`config.mk`:
```
export PLATFORM = ihp-sg13g2
export DESIGN_NAME = fixed_multi_seq_flat
export DESIGN_NICKNAME = d
export VERILOG_FILES = /design/src/rtl/fixfloat_pkg.sv /design/src/rtl/fixed_multi_seq_if.sv /design/src/rtl/fixed_shift_add_step.sv /design/src/rtl/fixed_multi_seq.sv /design/src/flat_wrapper.sv
export SDC_FILE = /design/constraint.sdc
export NUM_CORES = 1
export LEC_CHECK = 0
export ABC_AREA = 1
export BUFFER_PORTS_ARGS = -buffer_cell sg13g2_buf_2
export CORE_MARGIN = 20
export CORE_UTILIZATION = 61
export CTS_BUF_LIST = sg13g2_buf_16
export DETAILED_ROUTE_END_ITERATION = 6
export PLACE_DENSITY = 0.88
export SYNTH_ARGS = -nofsm -noshare
export SYNTH_HDL_FRONTEND = slang
export SYNTH_SLANG_ARGS = --single-unit
```
`constraint.sdc`:
```
create_clock -name clk -period 3.4 [get_ports clk]
set_input_delay 0.68 -clock clk [delete_from_list [all_inputs] [get_ports clk]]
set_output_delay 0.68 -clock clk [all_outputs]
set_load 0.02 [all_outputs]
```
`src/rtl/fixfloat_pkg.sv`:
```
// Shared definitions for the fixed-point arithmetic unit (fixed_adder,
// fixed_multi_seq): default operand format and the multiplier FSM state type.
package fixfloat_pkg;

  localparam int FIX_INT_W  = 8;
  localparam int FIX_FRAC_W = 8;

  typedef enum logic [1:0] {
    IDLE = 2'b00,
    CALC = 2'b01,
    DONE = 2'b10
  } fix_state_e;

endpackage

```
`src/rtl/fixed_multi_seq_if.sv`:
```
// Operand/result handshake bundle for fixed_multi_seq.
// master = upstream source plus downstream consumer, slave = the multiplier.
interface fixed_multi_seq_if
  import fixfloat_pkg::*;
#(
  parameter int INT_W  = FIX_INT_W,
  parameter int FRAC_W = FIX_FRAC_W
);

  localparam int W = INT_W + FRAC_W;

  logic           in_valid;
  logic           in_ready;
  logic [W-1:0]   num1;
  logic [W-1:0]   num2;
  logic           out_valid;
  logic           out_ready;
  logic [W-1:0]   result;
  logic           overflow;
  logic           precision_lost;
  logic [2*W-1:0] result_full;

  modport master (
    output in_valid, num1, num2, out_ready,
    input  in_ready, out_valid, result, overflow, precision_lost, result_full
  );

  modport slave (
    input  in_valid, num1, num2, out_ready,
    output in_ready, out_valid, result, overflow, precision_lost, result_full
  );

endinterface

```
`src/rtl/fixed_shift_add_step.sv`:
```
// One radix-2 shift-add iteration: conditionally add the multiplicand into the
// upper accumulator half, then shift the whole accumulator right by one while
// keeping the carry out of the add as the new MSB.
module fixed_shift_add_step #(
  parameter int W = 16
) (
  input  logic [2*W-1:0] acc_i,
  input  logic [W-1:0]   mcand_i,
  input  logic           mplr_bit_i,
  output logic [2*W-1:0] acc_o
);

  logic [W:0] sum;

  // Add-and-shift; the carry lands in acc_o[2W-1] so all-ones operands fit.
  always_comb begin
    sum   = {1'b0, acc_i[2*W-1:W]} + {1'b0, (mplr_bit_i ? mcand_i : {W{1'b0}})};
    acc_o = {sum, acc_i[W-1:1]};
  end

endmodule

```
`src/rtl/fixed_multi_seq.sv`:
```
// Sequential unsigned INT_W.FRAC_W fixed-point multiplier, one multiplier bit
// per cycle, valid/ready on both sides. Outputs are registered once per
// operation on DONE entry and held until the next operation completes.
// Optional macro FIXED_MULTI_SAT_EN: saturate result to all ones on overflow.
module fixed_multi_seq
  import fixfloat_pkg::*;
#(
  parameter int INT_W  = FIX_INT_W,
  parameter int FRAC_W = FIX_FRAC_W
) (
  input  logic              clk,
  input  logic              rst_n,
  fixed_multi_seq_if.slave  bus
);

  localparam int W     = INT_W + FRAC_W;
  localparam int CNT_W = $clog2(W + 1);

  fix_state_e     state_q, state_d;
  logic [W-1:0]   mcand_q, mcand_d;
  logic [W-1:0]   mplr_q, mplr_d;
  logic [2*W-1:0] acc_q, acc_d;
  logic [CNT_W-1:0] count_q, count_d;
  logic [W-1:0]   result_q, result_d;
  logic           overflow_q, overflow_d;
  logic           prec_lost_q, prec_lost_d;
  logic [2*W-1:0] full_q, full_d;
  logic [2*W-1:0] acc_step;

  function automatic logic acc_overflow(input logic [2*W-1:0] acc);
    return |acc[2*W-1:W+FRAC_W];
  endfunction

  function automatic logic [W-1:0] map_result(input logic [2*W-1:0] acc);
`ifdef FIXED_MULTI_SAT_EN
    if (acc_overflow(acc)) return {W{1'b1}};
`endif
    return acc[W+FRAC_W-1:FRAC_W];
  endfunction

  fixed_shift_add_step #(.W(W)) u_step (
    .acc_i      (acc_q),
    .mcand_i    (mcand_q),
    .mplr_bit_i (mplr_q[0]),
    .acc_o      (acc_step)
  );

  // Next-state and datapath updates; everything holds unless a branch changes it.
  always_comb begin
    state_d     = state_q;
    mcand_d     = mcand_q;
    mplr_d      = mplr_q;
    acc_d       = acc_q;
    count_d     = count_q;
    result_d    = result_q;
    overflow_d  = overflow_q;
    prec_lost_d = prec_lost_q;
    full_d      = full_q;
    case (state_q)
      IDLE: begin
        if (bus.in_valid) begin
          mcand_d = bus.num1;
          mplr_d  = bus.num2;
          acc_d   = '0;
          count_d = '0;
          state_d = CALC;
        end
      end
      CALC: begin
        // After W iterations acc holds the exact product; this cycle only
        // registers the mapped outputs from the settled accumulator.
        if (count_q == CNT_W'(W)) begin
          full_d      = acc_q;
          result_d    = map_result(acc_q);
          overflow_d  = acc_overflow(acc_q);
          prec_lost_d = |acc_q[FRAC_W-1:0];
          state_d     = DONE;
        end else begin
          acc_d   = acc_step;
          mplr_d  = mplr_q >> 1;
          count_d = count_q + CNT_W'(1);
        end
      end
      DONE: begin
        if (bus.out_ready) state_d = IDLE;
      end
      default: state_d = IDLE;
    endcase
  end

  // State, datapath and output registers, all cleared by the async reset.
  always_ff @(posedge clk or negedge rst_n) begin
    if (!rst_n) begin
      state_q     <= IDLE;
      mcand_q     <= '0;
      mplr_q      <= '0;
      acc_q       <= '0;
      count_q     <= '0;
      result_q    <= '0;
      overflow_q  <= 1'b0;
      prec_lost_q <= 1'b0;
      full_q      <= '0;
    end else begin
      state_q     <= state_d;
      mcand_q     <= mcand_d;
      mplr_q      <= mplr_d;
      acc_q       <= acc_d;
      count_q     <= count_d;
      result_q    <= result_d;
      overflow_q  <= overflow_d;
      prec_lost_q <= prec_lost_d;
      full_q      <= full_d;
    end
  end

  assign bus.in_ready       = (state_q == IDLE);
  assign bus.out_valid      = (state_q == DONE);
  assign bus.result         = result_q;
  assign bus.overflow       = overflow_q;
  assign bus.precision_lost = prec_lost_q;
  assign bus.result_full    = full_q;

endmodule
```
`src/flat_wrapper.sv`:
```
// flat-port wrapper written by rule: the top's interface ports become plain ports
module fixed_multi_seq_flat import fixfloat_pkg::*;
#(
  parameter int INT_W  = FIX_INT_W,
  parameter int FRAC_W = FIX_FRAC_W
)
  (clk, rst_n, bus_in_valid, bus_num1, bus_num2, bus_out_ready, bus_in_ready, bus_out_valid, bus_result, bus_overflow, bus_precision_lost, bus_result_full);
  fixed_multi_seq_if #(.INT_W(INT_W), .FRAC_W(FRAC_W)) bus_i ();
  input  logic clk;
  input  logic rst_n;
  input wire logic [$bits(bus_i.in_valid)-1:0] bus_in_valid;
  input wire logic [$bits(bus_i.num1)-1:0] bus_num1;
  input wire logic [$bits(bus_i.num2)-1:0] bus_num2;
  input wire logic [$bits(bus_i.out_ready)-1:0] bus_out_ready;
  output wire logic [$bits(bus_i.in_ready)-1:0] bus_in_ready;
  output wire logic [$bits(bus_i.out_valid)-1:0] bus_out_valid;
  output wire logic [$bits(bus_i.result)-1:0] bus_result;
  output wire logic [$bits(bus_i.overflow)-1:0] bus_overflow;
  output wire logic [$bits(bus_i.precision_lost)-1:0] bus_precision_lost;
  output wire logic [$bits(bus_i.result_full)-1:0] bus_result_full;
  assign bus_i.in_valid = bus_in_valid;
  assign bus_i.num1 = bus_num1;
  assign bus_i.num2 = bus_num2;
  assign bus_i.out_ready = bus_out_ready;
  assign bus_in_ready = bus_i.in_ready;
  assign bus_out_valid = bus_i.out_valid;
  assign bus_result = bus_i.result;
  assign bus_overflow = bus_i.overflow;
  assign bus_precision_lost = bus_i.precision_lost;
  assign bus_result_full = bus_i.result_full;
  fixed_multi_seq #(.INT_W(INT_W), .FRAC_W(FRAC_W)) u_core (.clk(clk), .rst_n(rst_n), .bus(bus_i));
endmodule
```
==> impl_metrics.json, run 1 <==
{
  "cp_cell_sequence": "buf_1 > buf_1 > inv_1 > buf_1 > nor3_1 > nor2b_1 > and2_1 > nand2_1 > nand2_1 > nand2_1 > nand2_2 > nand2_1 > nand2_1 > nand2_1 > nand2_1 > nand3_1 > nand2_1",
  "wl_per_cell_microns": 23.98,
  "setup_violations": 0,
  "wl_metal2_mm": 8.909,
  "crit_path_max_fanout": 8,
  "ys_ff_latch": 105,
  "slew_headroom": 0.8644,
  "viasPerCell": 6.009,
  "crit_slowest_cell": "dfrbpq_1",
  "postCtsHoldBufs": 0,
  "clock_skew_ns": 0.007563,
  "hold_viol": 0,
  "rows": 31,
  "diodes": 0,
  "fp.dieW_microns": 161.3,
  "cts_num_sinks": 105,
  "rsz0062_at_grt": "false",
  "clock.fmax_ghz": 0.5012,
  "cap_violations": 0,
  "end_kind": "flip-flop",
  "netlist_instances": 554,
  "grtUsageTotal": 0.08606,
  "antenna_found_initial": 0,
  "p_leak_uw": 0.3058,
  "place_area_sq_um": 9712,
  "dp_hpwl_mm": 12.07,
  "drtIter0Drc": 152,
  "ctsResizeCount": 0,
  "syn-num-nets": 590,
  "synthTopCellsByArea": "dfrbpq_1 57%, nand2_1 6.9%, a21oi_1 6.5%",
  "drc": 0,
  "avgSynthCellArea_sq_um": 16.19,
  "path_buf_inv": 4,
  "route.metal4.wl_microns": 440,
  "finalCritPeriodShare": 0.5868,
  "yosysTopAreaCell": "dfrbpq_1",
  "min_period_ns": 1.995,
  "core_region_area_sq_um": 14170,
  "fin_nets": 700,
  "ys_seq_area_frac": 0.5735,
  "clock_path_buffers": 2,
  "grt_max_degree": 17,
  "drv_fanout": 1,
  "outcome": "finished, violations left",
  "setup_tns_ns": 0,
  "nWellTaps": 0,
  "violations": "fanout limit",
  "ir_drop_uv": 7104,
  "htree_num_levels": 4,
  "tightest_slew_ns": 0.3399,
  "areaGrowthSynthToFinish_pct": 17.32,
  "max_stage_delay_ns": 0.22,
  "design_area_sq_um": 10520,
  "drive_gt1_frac": 0.1839,
  "postCtsSetupBuffers": 0,
  "chipHeight_microns": 161.3,
  "first_global_vias": 4008,
  "routed-wl-metal3_mm": 6.694,
  "yosysTopAreaCellShare": 0.5735,
  "slew_viol_final": 0,
  "dr.pass1.iters": 4,
  "ios": 88,
  "cp-start-kind": "flip-flop",
  "required_ns": 3.50,
  "cellPowerDensity_nw_per_um2": 517.1,
  "port_buffers": 87,
  "start_util": 0.6327,
  "numCtsBuffers": 17,
  "gr-total-overflow": 0,
  "dieArea_sq_um": 26000,
  "hold_path.class": "flip-flop to flip-flop",
  "gp_congestion": 0.4995,
  "antenna_left": 0,
  "clkTransAtPathRegs_ns": 0.03,
  "crit_family": "simple AND/OR/NAND/NOR gates",
  "arrival_ns": 2.10,
  "wl_mm": 16.04,
  "yosysWarnings": 1,
  "syn_area_sq_um": 8969,
  "synthDistinctLibCells": 23,
  "grt_pass1_wl_mm": 25.78,
  "clock_latency_ns": 0.22,
  "cts_root_buf": "buf_16",
  "vias": 4020,
  "cts_tree": "built",
  "crit_top_cell": "nand2_1",
  "critical_path_class": "flip-flop to flip-flop"
}
## synthesized netlist by cell type
master    instances
a21o_1            3
a21oi_1          64
a22oi_1           1
and2_1            3
buf_1            34
buf_2             1
buf_4             1
buf_8             4
dfrbpq_1        105
inv_1            53
mux2_1           14
nand2_1          85
nand2_2          18
nand2b_1          3
nand2b_2          1
nand3_1          32
nand3b_1          4
nand4_1           2
nor2_1           58
nor2b_1          10
nor3_1           11
nor4_1            3
o21ai_1          44
## cells by family after synthesis
group,synth area share
AO/OA/AOI/OAI,0.1147
multiplexers,0.02832
AND/OR/NAND/NOR,0.2106
flip-flops,0.5735
buffers and inverters,0.07283
## where the power goes
group	internal [uW]	switching, uW
clock	727	348
combinational	620	1040
sequential	2480	217
## stage by stage
stage	instances	utilization	setup WS [ns]	hold slack (ns)	total power, uW
2_1_floorplan	554	-	1.647	0.2632	3873
3_3_place_gp	645	0.6852	1.470	0.2781	4266
3_5_place_dp	645	0.6852	1.382	0.2832	4337
4_1_cts	669	0.7423	1.447	0.2938	5458
5_1_grt	669	0.7423	1.172	0.3033	5729
6_report	669	0.7423	1.405	0.2925	5440
## path summary, 6_finish.rpt
check | start | end | slack [ns] | cells past startpoint
setup / recovery | u_core.mplr_q[0]$_DFFE_PN0P_ | u_core.acc_q[30]$_DFFE_PN0P_ | 1.40 | 17
hold / removal | u_core.acc_q[1]$_DFFE_PN0P_ | u_core.acc_q[1]$_DFFE_PN0P_ | 0.29 | 2
setup reg to reg | u_core.mplr_q[0]$_DFFE_PN0P_ | u_core.acc_q[30]$_DFFE_PN0P_ | 1.40 | 17
hold reg to reg | u_core.acc_q[1]$_DFFE_PN0P_ | u_core.acc_q[1]$_DFFE_PN0P_ | 0.29 | 2
max in group asynchronous | rst_n | u_core.bus.result_full[16]$_DFFE_PN0P_ | 1.98 | 4
min in group asynchronous | rst_n | u_core.mcand_q[10]$_DFFE_PN0P_ | 0.71 | 1
## layer usage
| metal | part of all wire | track usage |
|---|---|---|
| Metal5 | 0 | 0 |
| Metal4 | 0.027 | 0 |
| Metal3 | 0.42 | 0.1259 |
| Metal2 | 0.56 | 0.2311 |
## registers in the layout, indices dropped and copies added (netlist names)
register	count
u_core.mcand_q	16
u_core.bus.result_full	32
u_core.mplr_q	16
u_core.bus.precision_lost	1
u_core.bus.overflow	1
u_core.state_q	2
u_core.acc_q	32
u_core.count_q	5
## worst min-delay path: stages (launching register included)
cell and delay [ns]:
dfrbpq_1 0.17, nand2_1 0.04, o21ai_1 0.04
## final cells by class
class	count	area [sq um]
repair buffers	131	1109
fillers	613	3652
inverters	53	288.5
clock inverters	7	38.10
multi-input cells	356	3172
clock buffers	17	771.1
flip-flops and latches	105	5144
## cell usage in the layout, fill, tap and decap left out, types with 10 or more instances in the layout
cell type and n:
a21oi_1 64, buf_1 44, buf_16 17, buf_2 87, dfrbpq_1 105, inv_1 60, mux2_1 14, nand2_1 85
nand2_2 18, nand3_1 32, nor2_1 58, nor2b_1 10, nor3_1 11, o21ai_1 44
Note: power is estimated with default switching activity, not from simulation.
==> inputs of run 2 (changes only) <==
--- a/config.mk
+++ b/config.mk
@@ -8,10 +8,10 @@
 export ABC_AREA = 1
 export BUFFER_PORTS_ARGS = -buffer_cell sg13g2_buf_2
 export CORE_MARGIN = 20
-export CORE_UTILIZATION = 61
+export CORE_UTILIZATION = 51
 export CTS_BUF_LIST = sg13g2_buf_16
 export DETAILED_ROUTE_END_ITERATION = 6
-export PLACE_DENSITY = 0.88
+export PLACE_DENSITY = 0.78
 export SYNTH_ARGS = -nofsm -noshare
 export SYNTH_HDL_FRONTEND = slang
 export SYNTH_SLANG_ARGS = --single-unit
==> constraint.sdc (replaced) <==
create_clock -name clk -period 1.7 [get_ports clk]
set_input_delay 0.34 -clock clk [delete_from_list [all_inputs] [get_ports clk]]
set_output_delay 0.34 -clock clk [all_outputs]
set_load 0.02 [all_outputs]
==> run 2 against run 1 <==
Against the previous run:
- the flow finishes with violations (fanout limit, setup timing)
- final cell count is 11% higher
- first-iteration DRC count is 32% higher
- clock power up 100%
- combinational power rose by 130%
- die area is 15% higher
- utilization is 8.5 points lower
- critical path type unchanged
- critical endpoint is now u_core.acc_q[17]$_DFFE_PN0P_
- largest cell class unchanged
==> impl_metrics.json, run 2 (synthesized netlist as in run 1, its figures left out) <==
{
  "outcome": "finished, violations left",
  "violations": "fanout limit, setup timing",
  "cap_violations": 0,
  "hold_ws_ns": 0.2891,
  "start_util": 0.5287,
  "wl_mm": 18.63,
  "nWellTaps": 0,
  "fin_nets": 772,
  "hold_viol": 0,
  "layout_common_cells": "105 x buf_1, 104 x dfrbpq_1, 95 x buf_2",
  "crit_top_cell": "buf_1",
  "grt_pass1_wl_mm": 28.94,
  "vias": 4395,
  "p_leak_uw": 0.4485,
  "first_global_vias": 4468,
  "grt_max_degree": 17,
  "wl_per_cell_microns": 25.14,
  "place_area_sq_um": 9985,
  "crit_path_max_fanout": 6,
  "critical_path_class": "flip-flop to flip-flop",
  "viasPerCell": 5.931,
  "cellPowerDensity_nw_per_um2": 1024,
  "drv_fanout": 1,
  "cts_root_buf": "buf_16",
  "slew_viol_final": 0,
  "finalPower_uw": 11420,
  "chipHeight_microns": 172.6,
  "clock.fmax_ghz": 0.5146,
  "fin_ws_ns": -0.2433,
  "cts_tree": "built",
  "finalCritPeriodShare": 1.143,
  "dr.max_layer_used": "Metal5",
  "cp_cell_sequence": "buf_8 > nand3_1 > nor2b_2 > nand2_2 > buf_1 > buf_1 > buf_1 > buf_2 > buf_2 > buf_1 > buf_1 > buf_1 > buf_1 > buf_1 > buf_1 > buf_1 > buf_1 > buf_1 > buf_1 > buf_2 > nand2_2 > o21ai_1",
  "port_buffers": 87,
  "hold_path.class": "flip-flop to flip-flop",
  "grtUsageTotal": 0.08659,
  "clock_latency_ns": 0.22,
  "diodes": 0,
  "drive_gt1_frac": 0.1970,
  "final_common_cell": "buf_1",
  "cts_num_sinks": 105,
  "areaGrowthSynthToFinish_pct": 24.36,
  "rows": 34,
  "numCtsBuffers": 17,
  "dp_hpwl_mm": 13.34,
  "min_period_ns": 1.943,
  "clock_skew_ns": 0.007878,
  "setup_tns_ns": -1.058,
  "ios": 88,
  "cp-start-kind": "flip-flop",
  "slew_headroom": 0.8537,
  "route.metal4.wl_mm": 1.067,
  "htree_num_levels": 4,
  "routed-wl-metal3_mm": 7.647,
  "core_region_area_sq_um": 16960,
  "dp_worst_setup_slack_ns": -0.1326,
  "fp.dieW_microns": 172.6,
  "tightest_slew_ns": 0.3668,
  "arrival_ns": 2.02,
  "ir_drop_uv": 12400,
  "crit_slowest_cell": "dfrbpq_2",
  "design_area_sq_um": 11150,
  "clock_path_buffers": 2,
  "antenna_left": 0,
  "end_kind": "flip-flop",
  "regToRegSetupSlack_ns": -0.24,
  "gp_congestion": 0.5090,
  "antenna_found_initial": 0,
  "path_buf_inv": 17,
  "required_ns": 1.78,
  "setup_violations": 8,
  "postCtsHoldBufs": 0,
  "wl_metal2_mm": 9.874,
  "drc": 0,
  "gr-total-overflow": 0,
  "clkTransAtPathRegs_ns": 0.03,
  "rsz0062_at_grt": "true",
  "dr.pass1.iters": 4,
  "drtIter0Drc": 200,
  "max_stage_delay_ns": 0.22,
  "dieArea_sq_um": 29790,
  "crit_family": "buffers and inverters"
}
==> run 2: routing by layer <==
layer	GRT usage	vias to the layer above
Metal5	0	-
Metal4	0.008209	5
Metal3	0.1246	183
Metal2	0.2263	1957
Metal1	-	2250
==> run 2: stage by stage <==
stage | util | std cells
floorplan | - | 554
global placement | 0.5877 | 673
detailed placement | 0.5886 | 675
CTS | 0.6569 | 746
global route | 0.6574 | 741
finish | 0.6574 | 741
==> run 2: cell type report <==
type                    count  area, sq um
multi-input cells         356         3215
flip-flops and latches    105         5146
clock buffers              17        771.1
repair buffers            203         1695
clock inverters             7        38.10
inverters                  53        288.5
fillers                   801         5812
==> run 2: worst register-to-register path, delay by kind of cell (launching register included) <==
| kind | cells | stage delay (ns) |
|---|---|---|
| DFF | 1 | 0.22 |
| AOI/OAI and AO/OA | 1 | 0.11 |
| buffers and inverters | 17 | 1.14 |
| and+or+nand+nor | 4 | 0.33 |
==> run 2: worst paths after layout <==
| kind | startpoint | end | cells after the start |
|---|---|---|---|
| setup / recovery | u_core.mplr_q[0]$_DFFE_PN0P_ | u_core.acc_q[17]$_DFFE_PN0P_ | 22 |
| hold / removal | u_core.acc_q[2]$_DFFE_PN0P_ | u_core.acc_q[2]$_DFFE_PN0P_ | 2 |
| setup reg to reg | u_core.mplr_q[0]$_DFFE_PN0P_ | u_core.acc_q[17]$_DFFE_PN0P_ | 22 |
| hold reg to reg | u_core.acc_q[2]$_DFFE_PN0P_ | u_core.acc_q[2]$_DFFE_PN0P_ | 2 |
| max in group asynchronous | rst_n | u_core.mcand_q[7]$_DFFE_PN0P_ | 5 |
| min in group asynchronous | rst_n | u_core.acc_q[26]$_DFFE_PN0P_ | 1 |
==> run 2: power breakdown <==
group | total [uW] | switching [uW] | internal (uW)
Clock | 2180 | 720 | 1460
Combinational | 3820 | 2320 | 1500
Sequential | 5430 | 457 | 4970
==> run 2: what timing repair did <==
action                                 in CTS  in global routing
setup buffers                              47                 10
setup endpoints to repair                   4                 10
cloned                                      0                  0
resized for setup                           3                 14
pin swaps                                   3                  4
endpoints found under the hold margin       0                  0
==> inputs of run 3 (changes only) <==
--- a/config.mk
+++ b/config.mk
@@ -7,11 +7,13 @@
 export LEC_CHECK = 0
 export ABC_AREA = 1
 export BUFFER_PORTS_ARGS = -buffer_cell sg13g2_buf_2
+export CELL_PAD_IN_SITES_DETAIL_PLACEMENT = 1
+export CELL_PAD_IN_SITES_GLOBAL_PLACEMENT = 2
 export CORE_MARGIN = 20
-export CORE_UTILIZATION = 51
+export CORE_UTILIZATION = 33
 export CTS_BUF_LIST = sg13g2_buf_16
 export DETAILED_ROUTE_END_ITERATION = 6
-export PLACE_DENSITY = 0.78
+export PLACE_DENSITY_LB_ADDON = 0.1
 export SYNTH_ARGS = -nofsm -noshare
 export SYNTH_HDL_FRONTEND = slang
 export SYNTH_SLANG_ARGS = --single-unit
==> run 3 against run 2 <==
Against the previous run:
- the run still ends with fanout limit, setup timing unresolved
- design area is 2.9% higher
- critical path depth fell by 1
- first-iteration DRC count decreased by 37%
- via count is 2.1% lower
- setup slack better by 0.077 ns
- non-clock buffer count up 36
- fmax is 4.1% higher
- clock power about the same
- combinational power grew 7.3%
- largest cell class unchanged
- highest routed layer is now Metal4
==> impl_metrics.json, run 3 (synthesized netlist as in run 1, its figures left out) <==
{
  "hold_viol": 0,
  "min_period_ns": 1.866,
  "viasPerCell": 5.537,
  "drive_gt1_frac": 0.2072,
  "arrival_ns": 1.95,
  "dp_worst_setup_slack_ns": -0.1082,
  "crit_slowest_cell": "dfrbpq_2",
  "rr_endpoint": "u_core.acc_q[17]$_DFFE_PN0P_",
  "numCtsBuffers": 17,
  "htree_num_levels": 4,
  "cap_violations": 0,
  "cp_cell_sequence": "buf_2 > nand3_1 > nor2b_2 > nand2_2 > buf_1 > buf_1 > buf_1 > buf_2 > buf_8 > buf_8 > buf_1 > buf_1 > buf_1 > buf_1 > buf_1 > buf_1 > buf_1 > buf_1 > buf_1 > nand2_1 > o21ai_1",
  "port_buffers": 87,
  "regToRegSetupSlack_ns": -0.17,
  "nWellTaps": 0,
  "cts_num_sinks": 105,
  "cts_tree": "built",
  "fin_nets": 808,
  "chipHeight_microns": 204.9,
  "start_util": 0.3431,
  "dp_hpwl_mm": 14.71,
  "clkTransAtPathRegs_ns": 0.03,
  "p_leak_uw": 0.9173,
  "setup_tns_ns": -0.6751,
  "wl_mm": 19.78,
  "hold_path.class": "flip-flop to flip-flop",
  "multi_input_area_sq_um": 3237,
  "r2r_cells": 21,
  "slew_headroom": 0.8502,
  "ios": 88,
  "antenna_found_initial": 0,
  "cellPowerDensity_nw_per_um2": 1018,
  "finalPower_uw": 11690,
  "first_global_vias": 4754,
  "slew_viol_final": 0,
  "dr.pass1.iters": 4,
  "cp-start-kind": "flip-flop",
  "drv_fanout": 1,
  "grtUsageTotal": 0.06385,
  "diodes": 0,
  "hold_depth": 2,
  "dieArea_sq_um": 41970,
  "clock_latency_ns": 0.22,
  "cts_root_buf": "buf_16",
  "fin_ws_ns": -0.1663,
  "crit_path_max_fanout": 5,
  "core_region_area_sq_um": 26140,
  "outcome": "finished, violations left",
  "final_common_cell": "buf_1",
  "layout_common_cells": "130 x buf_1, 104 x dfrbpq_1, 103 x buf_2",
  "wl_per_cell_microns": 25.46,
  "finalCritPeriodShare": 1.098,
  "clock.fmax_ghz": 0.5358,
  "gp_congestion": 0.5017,
  "clock_skew_ns": 0.005231,
  "drc": 0,
  "grt_pass1_wl_mm": 30.67,
  "critical_path_class": "flip-flop to flip-flop",
  "drtIter0Drc": 127,
  "antenna_left": 0,
  "reg2reg_from": "u_core.mplr_q[0]$_DFFE_PN0P_",
  "vias": 4302,
  "clock_path_buffers": 2,
  "grt_max_degree": 17,
  "tightest_slew_ns": 0.3757,
  "setup_violations": 6,
  "ir_drop_uv": 13360,
  "rsz0062_at_grt": "true",
  "max_stage_delay_ns": 0.21,
  "gr-total-overflow": 0,
  "areaGrowthSynthToFinish_pct": 28.02,
  "fillers": 1827,
  "regArea_sq_um": 5146,
  "crit_top_cell": "buf_1",
  "hp-start": "u_core.count_q[2]$_DFFE_PN0P_",
  "rows": 42,
  "violations": "fanout limit, setup timing",
  "required_ns": 1.79,
  "holdPathEnd": "u_core.count_q[2]$_DFFE_PN0P_",
  "fp.dieW_microns": 204.9,
  "postCtsHoldBufs": 0,
  "end_kind": "flip-flop"
}
run 3: cell count changes in the layout (fill, tap and decap cells not counted), sizes merged:
cell	previous run	this run
buf	220	256
run 3: worst max-delay path by stage:
stage | startpoint | slack, ns | cells after the start | end
after global placement | u_core.mplr_q[0]$_DFFE_PN0P_ | 0.007 | 16 | u_core.acc_q[31]$_DFFE_PN0P_
after global routing | u_core.mplr_q[0]$_DFFE_PN0P_ | -0.36 | 22 | u_core.acc_q[16]$_DFFE_PN0P_
after CTS | u_core.mplr_q[0]$_DFFE_PN0P_ | -0.05 | 23 | u_core.acc_q[31]$_DFFE_PN0P_
after detailed placement | u_core.mplr_q[0]$_DFFE_PN0P_ | -0.11 | 23 | u_core.acc_q[31]$_DFFE_PN0P_
after floorplan | u_core.mplr_q[0]$_DFFE_PN0P_ | 0.02 | 22 | u_core.acc_q[31]$_DFFE_PN0P_
final | u_core.mplr_q[0]$_DFFE_PN0P_ | -0.17 | 21 | u_core.acc_q[17]$_DFFE_PN0P_
run 3: cell type report:
cell class              instances  share of cell area
repair buffers                239              0.1743
clock inverters                 7            0.003319
inverters                      53             0.02513
flip-flops and latches        105              0.4482
multi-input cells             356              0.2819
clock buffers                  17             0.06716
run 3: metal layers:
layer,up-vias,wire [microns],track usage
Metal1,2324,-,-
Metal2,1964,10600,0.1516
Metal3,14,9138,0.1083
Metal4,0,44,0
Metal5,-,0,0
run 3: power by group:
part           internal (uW)  switching, uW
logic                   1740           2360
clock network           1450            735
registers               4970            435
run 3: metrics by stage:
step / hold WS, ns / instance area (sq um) / std cells / util
4_1_cts: 0.2762 / 11210 / 758 / 0.4288
3_5_place_dp: 0.2785 / 10020 / 685 / 0.3834
2_1_floorplan: 0.2632 / 8969 / 554 / -
5_1_grt: 0.2820 / 11480 / 777 / 0.4393
6_report: 0.2839 / 11480 / 777 / 0.4393
3_3_place_gp: 0.2791 / 10020 / 685 / 0.3834
run 3: repair_timing:
action | in CTS | in global routing
resized for setup | 8 | 28
cloned | 0 | 0
endpoints found under the setup margin | 4 | 11
setup buffers | 49 | 44
pin swaps | 4 | 7
run 3: worst max-delay path, delay by kind of cell (launching register included):
kind,cells,cell delay (ns)
buffers and inverters,16,1.09
DFF,1,0.21
AOI/OAI and AO/OA,1,0.11
and+or+nand+nor,4,0.32
